--- src/rtl/backtrack_push.sv ---
// Viterbi traceback: walks the backpointer RAM from word N-1 down to word 0,
// pushing one POS tag per cycle so the stack later pops in sentence order.
module backtrack_push #(
    parameter int word_num     = 16,
    parameter int word_num_bit = 4,
    parameter int POS_num      = 11,
    parameter int POS_num_bit  = 4
) (
    input  logic                                CLK,
    input  logic                                reset,
    input  logic                                start,
    input  logic                                abort,
    input  logic [word_num_bit:0]               word_count,
    input  logic [POS_num_bit-1:0]              best_last_POS,
    output logic [word_num_bit+POS_num_bit-1:0] bp_addr,
    output logic                                bp_rd_en,
    input  logic [POS_num_bit-1:0]              bp_data,
    output logic [POS_num_bit-1:0]              POS_Stack,
    output logic                                RW_Stack_POS,
    output logic                                busy,
    output logic                                done,
    output logic                                error,
    output logic [1:0]                          dbg_state
);

    typedef enum logic [1:0] {IDLE, PUSH, DONE, ERR} state_t;

    localparam logic [word_num_bit:0]   WORD_MAX = (word_num_bit+1)'(word_num);
    localparam logic [POS_num_bit-1:0]  POS_MAX  = POS_num_bit'(POS_num);
    localparam logic [word_num_bit-1:0] IDX_ONE  = word_num_bit'(1);

    state_t                  state, state_nxt;
    logic [word_num_bit-1:0] idx, idx_nxt;
    logic [POS_num_bit-1:0]  cur_pos, pos_nxt;
    logic                    start_legal;

    // Request protocol: start is a single-cycle request that only IDLE
    // accepts; abort is a level that wins over everything at the next edge.
    assign start_legal = (word_count != '0) && (word_count <= WORD_MAX) &&
                         (best_last_POS < POS_MAX);
    assign dbg_state   = state;

    always_ff @(posedge CLK or negedge reset) begin
        if (!reset) begin
            state   <= IDLE;
            idx     <= '0;
            cur_pos <= '0;
        end else begin
            state   <= state_nxt;
            idx     <= idx_nxt;
            cur_pos <= pos_nxt;
        end
    end

    always_comb begin
        state_nxt    = state;
        idx_nxt      = idx;
        pos_nxt      = cur_pos;
        bp_addr      = '0;
        bp_rd_en     = 1'b0;
        POS_Stack    = '0;
        RW_Stack_POS = 1'b0;
        busy         = 1'b0;
        done         = 1'b0;
        error        = 1'b0;
        case (state)
            IDLE: begin
                if (start && !abort) begin
                    if (start_legal) begin
                        idx_nxt   = word_count[word_num_bit-1:0] - IDX_ONE;
                        pos_nxt   = best_last_POS;
                        state_nxt = PUSH;
                    end else begin
                        // Pulse is combinational, so keep it quiet while reset is held.
                        error = reset;
                    end
                end
            end
            PUSH: begin
                busy         = 1'b1;
                RW_Stack_POS = 1'b1;
                POS_Stack    = cur_pos;
                if (idx != '0) begin
                    bp_rd_en  = 1'b1;
                    bp_addr   = {idx, cur_pos};
                    idx_nxt   = idx - IDX_ONE;
                    pos_nxt   = bp_data;
                    state_nxt = (bp_data >= POS_MAX) ? ERR : PUSH;
                end else begin
                    state_nxt = DONE;
                end
            end
            DONE: begin
                busy      = 1'b1;
                done      = 1'b1;
                state_nxt = IDLE;
            end
            ERR: begin
                busy  = 1'b1;
                error = 1'b1;
            end
            default: state_nxt = IDLE;
        endcase
        if (abort) begin
            state_nxt = IDLE;
            idx_nxt   = idx;
            pos_nxt   = cur_pos;
        end
    end

endmodule

--- config.mk ---
export PLATFORM = ihp-sg13g2
export DESIGN_NAME = backtrack_push
export DESIGN_NICKNAME = d
export VERILOG_FILES = /design/src/rtl/backtrack_push.sv
export SDC_FILE = /design/constraint.sdc
export NUM_CORES = 1
export LEC_CHECK = 0
export BUFFER_PORTS_ARGS = -buffer_cell sg13g2_buf_2
export CORE_AREA = 18 18 81 84
export DETAILED_ROUTE_END_ITERATION = 10
export DIE_AREA = 0 0 99 102
export PLACE_DENSITY_LB_ADDON = 0.12
export SLEW_MARGIN = 20
export SYNTH_ARGS = -nofsm -noshare
export SYNTH_HDL_FRONTEND = slang
export SYNTH_SLANG_ARGS = --single-unit
--- constraint.sdc ---
create_clock -name CLK -period 1.4 [get_ports CLK]
set_clock_uncertainty 0.05 [all_clocks]
set_input_delay 0.28 -clock CLK [delete_from_list [all_inputs] [get_ports CLK]]
set_output_delay 0.28 -clock CLK [all_outputs]
set_load 0.02 [all_outputs]
==> flow_metrics.py, run 1 <==
metrics = {
    "drt": {
        "drcViolationCount": 0,
        "vias": 880,
        "wl_mm": 3.66,
        "drt_iter0_markers": 64,
        "drtPass1Iterations": 4,
        "wire_per_inst_um": 22.6,
        "viasPerCell": 5.43,
        "final_antenna_net_count": 0,
    },
    "global_route": {
        "antenna_found_initial": 0,
        "grt_util_metal2_pct": 13.7,
        "grt_use_total_pct": 5.26,
        "grt_pass1_wl_mm": 5.86,
        "grtUsagemetal4_pct": 0,
        "grt-ovfl-total": 0,
        "grt_start_max_net_pins": 9,
        "grt.busiest_layer": "Metal2",
        "grt_pass1_vias": 947,
        "grtUsagemetal3_pct": 7.88,
    },
    "run_status": {
        "status": "complete, but fails checks",
        "violations": "setup timing",
    },
    "sta": {
        "slew_viol_final": 0,
        "hold_viol_final": 0,
        "relSlewSlack_pct": 93.3,
        "tightest_slew_ps": 168,
        "drv_fanout": 0,
        "fmax_mhz": 685,
        "period_needed_ps": 1460,
        "setup_viol": 1,
        "period_share_pct": 104,
        "rsz0062_at_grt": "true",
        "setup_slack_ps": -58.9,
    },
    "worst_hold_path": {
        "hp-class": "input port to flip-flop",
        "hold_depth": 2,
    },
    "power": {
        "p_leak_nw": 134,
        "vdd_drop_max_mv": 2.10,
        "power_density_nw_per_um2": 468,
    },
    "worst_setup_path": {
        "reg2reg_depth": 6,
        "worstPathArrival_ps": 1130,
        "worstSetupPathType": "input port to output pin",
        "required_ps": 1070,
        "endpoint_kind": "output pin",
        "start_kind": "input port",
        "reg2reg_slack_ps": 180,
        "cp_max_fo": 2,
    },
    "clocking": {
        "clock_path_buffers": 2,
        "cts_sinks": 10,
        "holdBufCountCts": 0,
        "clkTransAtPathRegs_ps": 60,
        "cts_buffers": 3,
        "clk_latency_ps": 160,
        "cts_tree": "built",
        "cts_root_buf": "buf_2",
        "htreeDepth": 1,
    },
    "die": {
        "die_h_um": 102,
        "top_level_ports": 36,
        "rows": 17,
        "core_area_um2": 4010,
        "die_area_um2": 10100,
        "start_util_pct": 35.2,
        "die_w_um": 99,
        "taps": 0,
    },
    "synthesis": {
        "synth_top_area_share_pct": 34.7,
        "synth_cell_types": 23,
        "yosys.area.top_type": "dfrbpq_1",
        "ys.warnings.count": 1,
        "synth_area_um2": 1410,
        "ys_seq_area_share_pct": 34.7,
        "synth_cells": 101,
        "syn_avg_cell_area_um2": 14.0,
        "synth-seq-cells": 10,
        "synth_area_leaders": "dfrbpq_1, mux2_1, and2_1",
        "syn-num-nets": 118,
    },
    "finish": {
        "syn_to_final_growth_pct": 43.1,
        "mostFrequentLayoutCell": "buf_2",
        "n_antenna_cell": 0,
        "drive_above_1_share_pct": 31.5,
        "layoutNonFillerInstCount": 162,
        "nets": 181,
        "final_cell_mix": "buf_2, buf_1, and2_1, nor2_1, mux2_1",
        "utilization_pct": 50.4,
    },
    "placement": {
        "dpl.hpwl_mm": 2.89,
        "port_buffers": 35,
        "placed_cells": 146,
        "gp_congestion": 0.489,
    },
    "flow_run": {
        "cap_violations": 0,
    },
}
[Yosys cell counts (all sizes together)]
library cell / instances
dfrbpq: 10
a22oi: 3
nand3: 2
nand4: 1
o21ai: 6
a221oi: 2
nor2: 12
a21oi: 6
buf: 5
nand2b: 4
nand2: 4
a21o: 4
inv: 8
nor4: 4
nor2b: 2
xnor2: 2
mux2: 10
and4: 1
and2: 12
nor3: 3
[registers in the layout (all words and copies together), names as in the netlist]
name	count
cur_pos	4
idx	4
dbg_state	2
[through the flow]
step | total power [mW] | hold WS, ps | area, µm² | setup slack (ps) | setup TNS [ps]
floorplan | 0.729 | 247 | 1410 | 141 | 0
global placement | 0.833 | 271 | 1800 | 0.542 | 0
detailed placement | 0.840 | 271 | 1800 | -34.2 | -144
CTS | 0.943 | 204 | 1920 | -2.72 | -2.72
global route | 1.01 | 215 | 2020 | -118 | -245
finish | 0.946 | 215 | 2020 | -58.9 | -58.9
[critical path, stage by stage]
cell,delay (ps)
buf_16,60
nor4_2,150
buf_1,110
xnor2_1,90
and2_2,120
nor4_2,120
a21o_1,120
buf_8,80
[kinds of logic after synthesis]
logic type | after synthesis | synth area share (%)
multiplexers | 10 | 12.9
buffers and inverters | 13 | 6.04
XOR/XNOR | 2 | 2.06
AO/OA/AOI/OAI | 21 | 15.7
flip-flops | 10 | 34.7
AND/OR/NAND/NOR | 45 | 28.7
[repair_timing]
action                                  4_1_cts  5_1_grt
resized for setup                             2       12
pin swaps                                     2        6
endpoints found under the setup margin        3       11
setup buffers                                11        3
[layer usage]
metal	wire length, µm	vias to the layer above	share of wire [%]
Metal1	-	481	-
Metal2	2100	379	57
Metal3	1480	20	40
Metal4	84	0	2.3
Metal5	0	-	0
[report_power, final]
group	internal (mW)	switching (mW)
registers	0.505	0.0497
clock network	0.0426	0.0559
logic	0.147	0.146
[path summary, 6_finish.rpt]
path | start | endpoint
worst max-delay path | word_count[3] | error
worst min-delay path | abort | dbg_state[0]
worst max register to register | idx[0] | cur_pos[0]
worst min register to register | cur_pos[0] | cur_pos[0]
max in group asynchronous | reset | idx[1]
min in group asynchronous | reset | dbg_state[1]
[final cells by class]
type	instances	area (µm²)
inverter	8	49.0
clock buffer	3	27.2
timing repair buffer	63	597
fill	255	1990
multi-input combinational	78	853
sequential	10	494
No activity file was read; power rests on OpenSTA's default activity.
==> run 2: changes to the inputs <==
--- a/config.mk
+++ b/config.mk
@@ -7,6 +7,7 @@
 export LEC_CHECK = 0
 export BUFFER_PORTS_ARGS = -buffer_cell sg13g2_buf_2
 export CORE_AREA = 18 18 81 84
+export CTS_BUF_LIST = sg13g2_buf_8 sg13g2_buf_16
 export DETAILED_ROUTE_END_ITERATION = 10
 export DIE_AREA = 0 0 99 102
 export PLACE_DENSITY_LB_ADDON = 0.12
==> run 2 against run 1 <==
The run still ends with setup timing unresolved. Routed wire length rose by 1.6%. Maximum frequency fell by 0.28%. Sequential share of layout area fell by 0.59 points. Critical path type is now input port to flip-flop.
==> flow_metrics.py, run 2 (same netlist as run 1, synthesis figures left out) <==
metrics = {
    "drt": {
        "wl_mm": 3.71,
        "wire_per_inst_um": 22.9,
        "drtPass1Iterations": 4,
        "viasPerCell": 5.46,
        "drcViolationCount": 0,
        "final_antenna_net_count": 0,
        "vias": 884,
        "drt_iter0_markers": 36,
    },
    "placement": {
        "dpl.hpwl_mm": 2.89,
        "placed_cell_area_um2": 1800,
        "port_buffers": 35,
        "preCtsSetupSlack_ps": -34.2,
        "gp_congestion": 0.489,
    },
    "worst_setup_path": {
        "cp_max_fo": 4,
        "max_stage_delay_ps": 170,
        "required_ps": 1360,
        "endpoint_kind": "flip-flop",
        "r2r-start": "idx[2]",
        "worstSetupPathType": "input port to flip-flop",
        "reg2reg_slack_ps": 190,
        "crit_buf_inv": 5,
        "worst-path-stages": 10,
        "worstPathArrival_ps": 1420,
        "crit_chain": "buf_16, nor4_2, buf_1, xnor2_1, buf_1, buf_2, nand4_1, a22oi_1, buf_2, mux2_1",
        "cp_top_family": "buffers and inverters",
        "start_kind": "input port",
        "reg2reg_to": "cur_pos[3]",
        "reg2reg_depth": 6,
        "startpoint": "word_count[3]",
        "crit_path_end": "cur_pos[3]",
        "cp_slowest_cell": "mux2_1",
    },
    "global_route": {
        "grt_start_max_net_pins": 9,
        "grt_pass1_vias": 938,
        "antenna_found_initial": 0,
        "grt_use_total_pct": 5.35,
        "grt-ovfl-total": 0,
        "grt_pass1_wl_mm": 5.88,
    },
    "clocking": {
        "clk_latency_ps": 120,
        "holdBufCountCts": 0,
        "clock_path_buffers": 2,
        "cts_sinks": 10,
        "cts_buffers": 3,
        "cts_tree": "built",
        "htreeDepth": 1,
        "clkTransAtPathRegs_ps": 30,
        "cts_root_buf": "buf_8",
    },
    "power": {
        "power.internal_mw": 0.811,
        "p_seq_share_pct": 51.7,
        "power_density_nw_per_um2": 525,
        "p_leak_nw": 132,
        "vdd_drop_max_mv": 2.50,
        "pwr-share-clk_pct": 21.0,
        "p_sw_share_pct": 24.8,
        "power.share.combinational_pct": 27.2,
        "p_switching_mw": 0.267,
    },
    "die": {
        "top_level_ports": 36,
        "rows": 17,
        "taps": 0,
        "die_h_um": 102,
        "core_area_um2": 4010,
        "start_util_pct": 35.2,
        "die_area_um2": 10100,
        "die_w_um": 99,
    },
    "flow_run": {
        "cap_violations": 0,
    },
    "finish": {
        "syn_to_final_growth_pct": 45.5,
        "mostFrequentLayoutCell": "buf_2",
        "nets": 181,
        "drive_above_1_share_pct": 30.2,
        "n_antenna_cell": 0,
        "design_area_um2": 2050,
        "final_cell_mix": "buf_2, buf_1, nor2_1",
    },
    "sta": {
        "rsz0062_at_grt": "true",
        "tightest_slew_ps": 233,
        "slew_viol_final": 0,
        "setup_slack_ps": -63.1,
        "tns_ps": -291,
        "period_needed_ps": 1460,
        "period_share_pct": 105,
        "drv_fanout": 0,
        "hold_viol_final": 0,
        "setup_viol": 6,
        "relSlewSlack_pct": 90.7,
        "fmax_mhz": 683,
    },
    "worst_hold_path": {
        "hp-class": "input port to flip-flop",
    },
    "run_status": {
        "status": "complete, but fails checks",
        "violations": "setup timing",
    },
}
==> run 2: worst reg2reg max path, delay by kind of cell (launching register included) <==
kind	cells	stage delay, ps
buffers and inverters	2	270
DFF	1	210
and+or+nand+nor	2	330
AOI/OAI and AO/OA	1	110
muxes	1	140
==> run 2: layout make-up <==
| class | instances | area [µm²] |
|---|---|---|
| flip-flops and latches | 10 | 490 |
| repair buffers | 63 | 599 |
| clock buffers | 3 | 70.8 |
| inverters | 8 | 45.4 |
| multi-input cells | 78 | 849 |
| fillers | 258 | 1960 |
==> run 2: timing repair <==
action	in CTS	in global routing
setup endpoints to repair	1	8
pin swaps	2	6
cloned	0	0
setup buffers	10	4
resized for setup	1	10
==> run 2: through the flow <==
| step | power, mW | hold WS, ps | instances | utilization (%) |
|---|---|---|---|---|
| final | 1.08 | 256 | 162 | 51.2 |
| after global routing | 1.14 | 266 | 162 | 51.2 |
| after CTS | 1.07 | 251 | 159 | 48.8 |
| after detailed placement | 0.840 | 271 | 146 | 44.9 |
| after global placement | 0.833 | 271 | 146 | 44.9 |
| after floorplan | 0.729 | 247 | 101 | - |
==> run 2: worst min-delay path by stage <==
stage,slack [ps],depth (start not counted),end,from
finish,260,2,dbg_state[0],abort
detailed placement,270,1,cur_pos[0],cur_pos[0]
CTS,250,2,dbg_state[0],abort
global placement,270,1,cur_pos[1],cur_pos[1]
floorplan,250,2,idx[1],idx[1]
global route,270,2,dbg_state[0],abort
==> run 2: routing by layer <==
| metal | routed length, µm | share of wire [%] | global-route usage [%] | up-vias |
|---|---|---|---|---|
| Metal2 | 2100 | 57 | 14.2 | 380 |
| Metal1 | - | - | - | 482 |
| Metal4 | 102 | 2.7 | 0 | 0 |
| Metal3 | 1510 | 41 | 7.88 | 22 |
| Metal5 | 0 | 0 | 0 | - |
==> run 2: power by group through the flow <==
stage,logic [mW],clock network (mW),registers (mW)
2_1_floorplan,0.184,0,0.545
3_3_place_gp,0.272,0,0.561
3_5_place_dp,0.276,0,0.564
4_1_cts,0.282,0.231,0.561
5_1_grt,0.324,0.242,0.572
6_report,0.294,0.227,0.558
==> run 3: changes to the inputs <==
--- a/config.mk
+++ b/config.mk
@@ -10,7 +10,7 @@
 export CTS_BUF_LIST = sg13g2_buf_8 sg13g2_buf_16
 export DETAILED_ROUTE_END_ITERATION = 10
 export DIE_AREA = 0 0 99 102
-export PLACE_DENSITY_LB_ADDON = 0.12
+export PLACE_DENSITY_LB_ADDON = 0.1
 export SLEW_MARGIN = 20
 export SYNTH_ARGS = -nofsm -noshare
 export SYNTH_HDL_FRONTEND = slang
==> run 3 against run 2 <==
Cell count is 5.6% lower. Sequential power about the same. Cell area fell by 4.9%. Total power is 0.79% lower. Via count decreased by 8.5%. The flow now finishes without violations. Routed wire length decreased by 7.6%. Maximum frequency grew 8.1%. Hold slack got worse by 2.4 ps. Sequential cell count unchanged. Highest routed layer is now Metal3. Die area did not move. Non-clock buffer count shrank 9. First-iteration DRC count increased by 5.6%.
==> flow_metrics.py, run 3 (same netlist as run 1, synthesis figures left out) <==
metrics = {
    "finish": {
        "drive_above_1_share_pct": 30.1,
        "design_area_um2": 1950,
        "multi_input_area_um2": 851,
        "layoutNonFillerInstCount": 153,
        "seq_area_um2": 490,
        "nets": 172,
        "n_fill_cell": 250,
        "n_antenna_cell": 0,
        "utilization_pct": 48.7,
        "final_cell_mix": "buf_2, buf_1, and2_1",
        "mostFrequentLayoutCell": "buf_2",
        "syn_to_final_growth_pct": 38.4,
    },
    "drt": {
        "vias": 809,
        "drcViolationCount": 0,
        "viasPerCell": 5.29,
        "final_antenna_net_count": 0,
        "wl_mm": 3.43,
        "wire_per_inst_um": 22.4,
        "drt_iter0_markers": 38,
        "drtPass1Iterations": 3,
    },
    "global_route": {
        "grt_start_max_net_pins": 9,
        "grt_pass1_wl_mm": 5.46,
        "grt-ovfl-total": 0,
        "grt_use_total_pct": 4.89,
        "grt_pass1_vias": 876,
        "antenna_found_initial": 0,
    },
    "sta": {
        "hold_viol_final": 0,
        "slew_viol_final": 0,
        "relSlewSlack_pct": 93.1,
        "hold_slack_ps": 254,
        "drv_fanout": 0,
        "tns_ps": 0,
        "tightest_slew_ps": 172,
        "period_share_pct": 96.7,
        "rsz0062_at_grt": "true",
        "fmax_mhz": 739,
        "setup_slack_ps": 46.8,
        "period_needed_ps": 1350,
        "setup_viol": 0,
    },
    "worst_hold_path": {
        "hp-class": "input port to flip-flop",
    },
    "placement": {
        "preCtsSetupSlack_ps": -16.6,
        "port_buffers": 35,
        "dpl.hpwl_mm": 2.88,
        "placed_cells": 146,
        "placed_cell_area_um2": 1810,
        "gp_congestion": 0.515,
    },
    "power": {
        "power_density_nw_per_um2": 547,
        "power_mw": 1.07,
        "vdd_drop_max_mv": 3.18,
        "p_leak_nw": 139,
    },
    "worst_setup_path": {
        "required_ps": 1070,
        "worstPathArrival_ps": 1020,
        "endpoint_kind": "output pin",
        "reg2reg_slack_ps": 190,
        "start_kind": "input port",
        "worstSetupPathType": "input port to output pin",
        "cp_max_fo": 2,
    },
    "run_status": {
        "status": "finished clean",
    },
    "die": {
        "core_area_um2": 4010,
        "die_area_um2": 10100,
        "rows": 17,
        "taps": 0,
        "start_util_pct": 35.2,
        "die_h_um": 102,
        "die_w_um": 99,
        "top_level_ports": 36,
    },
    "clocking": {
        "cts_sinks": 10,
        "clk_latency_ps": 120,
        "htreeDepth": 1,
        "holdBufCountCts": 0,
        "clock_path_buffers": 2,
        "cts_buffers": 3,
        "cts_tree": "built",
        "cts_root_buf": "buf_8",
        "clkTransAtPathRegs_ps": 30,
    },
    "flow_run": {
        "cap_violations": 0,
    },
}
[run 3: final timing paths]
kind,from,to,depth (start not counted)
setup / recovery,word_count[0],error,7
hold / removal,abort,dbg_state[0],2
setup reg to reg,dbg_state[1],idx[2],7
hold reg to reg,idx[1],idx[1],2
max in group asynchronous,reset,idx[1],2
min in group asynchronous,reset,idx[3],1
[run 3: layout make-up]
| cell class | count | share of cell area [%] |
|---|---|---|
| multi-input combinational | 78 | 43.5 |
| timing repair buffer | 54 | 25.4 |
| inverter | 8 | 2.32 |
| clock buffer | 3 | 3.62 |
| sequential | 10 | 25.1 |
[run 3: what timing repair did]
| item | 4_1_cts | 5_1_grt |
|---|---|---|
| pin swaps | 1 | 4 |
| setup buffers | 1 | 3 |
| gates cloned | 0 | 0 |
| endpoints found under the setup margin | 1 | 11 |
| gates resized for setup | 0 | 6 |
[run 3: critical path, stage by stage]
cell	delay (ps)
buf_8	60
nor4_2	160
xnor2_1	110
and2_1	100
nor4_2	120
a21o_1	100
buf_2	100
[run 3: routing by layer]
metal | wire, µm | vias up | track usage, %
Metal1 | - | 465 | -
Metal5 | 0 | - | 0
Metal3 | 1450 | 0 | 7.95
Metal4 | 0 | 0 | 0
Metal2 | 1990 | 344 | 12.0
[run 3: power by group]
group          internal [mW]  switching, mW
Combinational          0.141          0.144
Clock                  0.157         0.0698
Sequential             0.507         0.0503
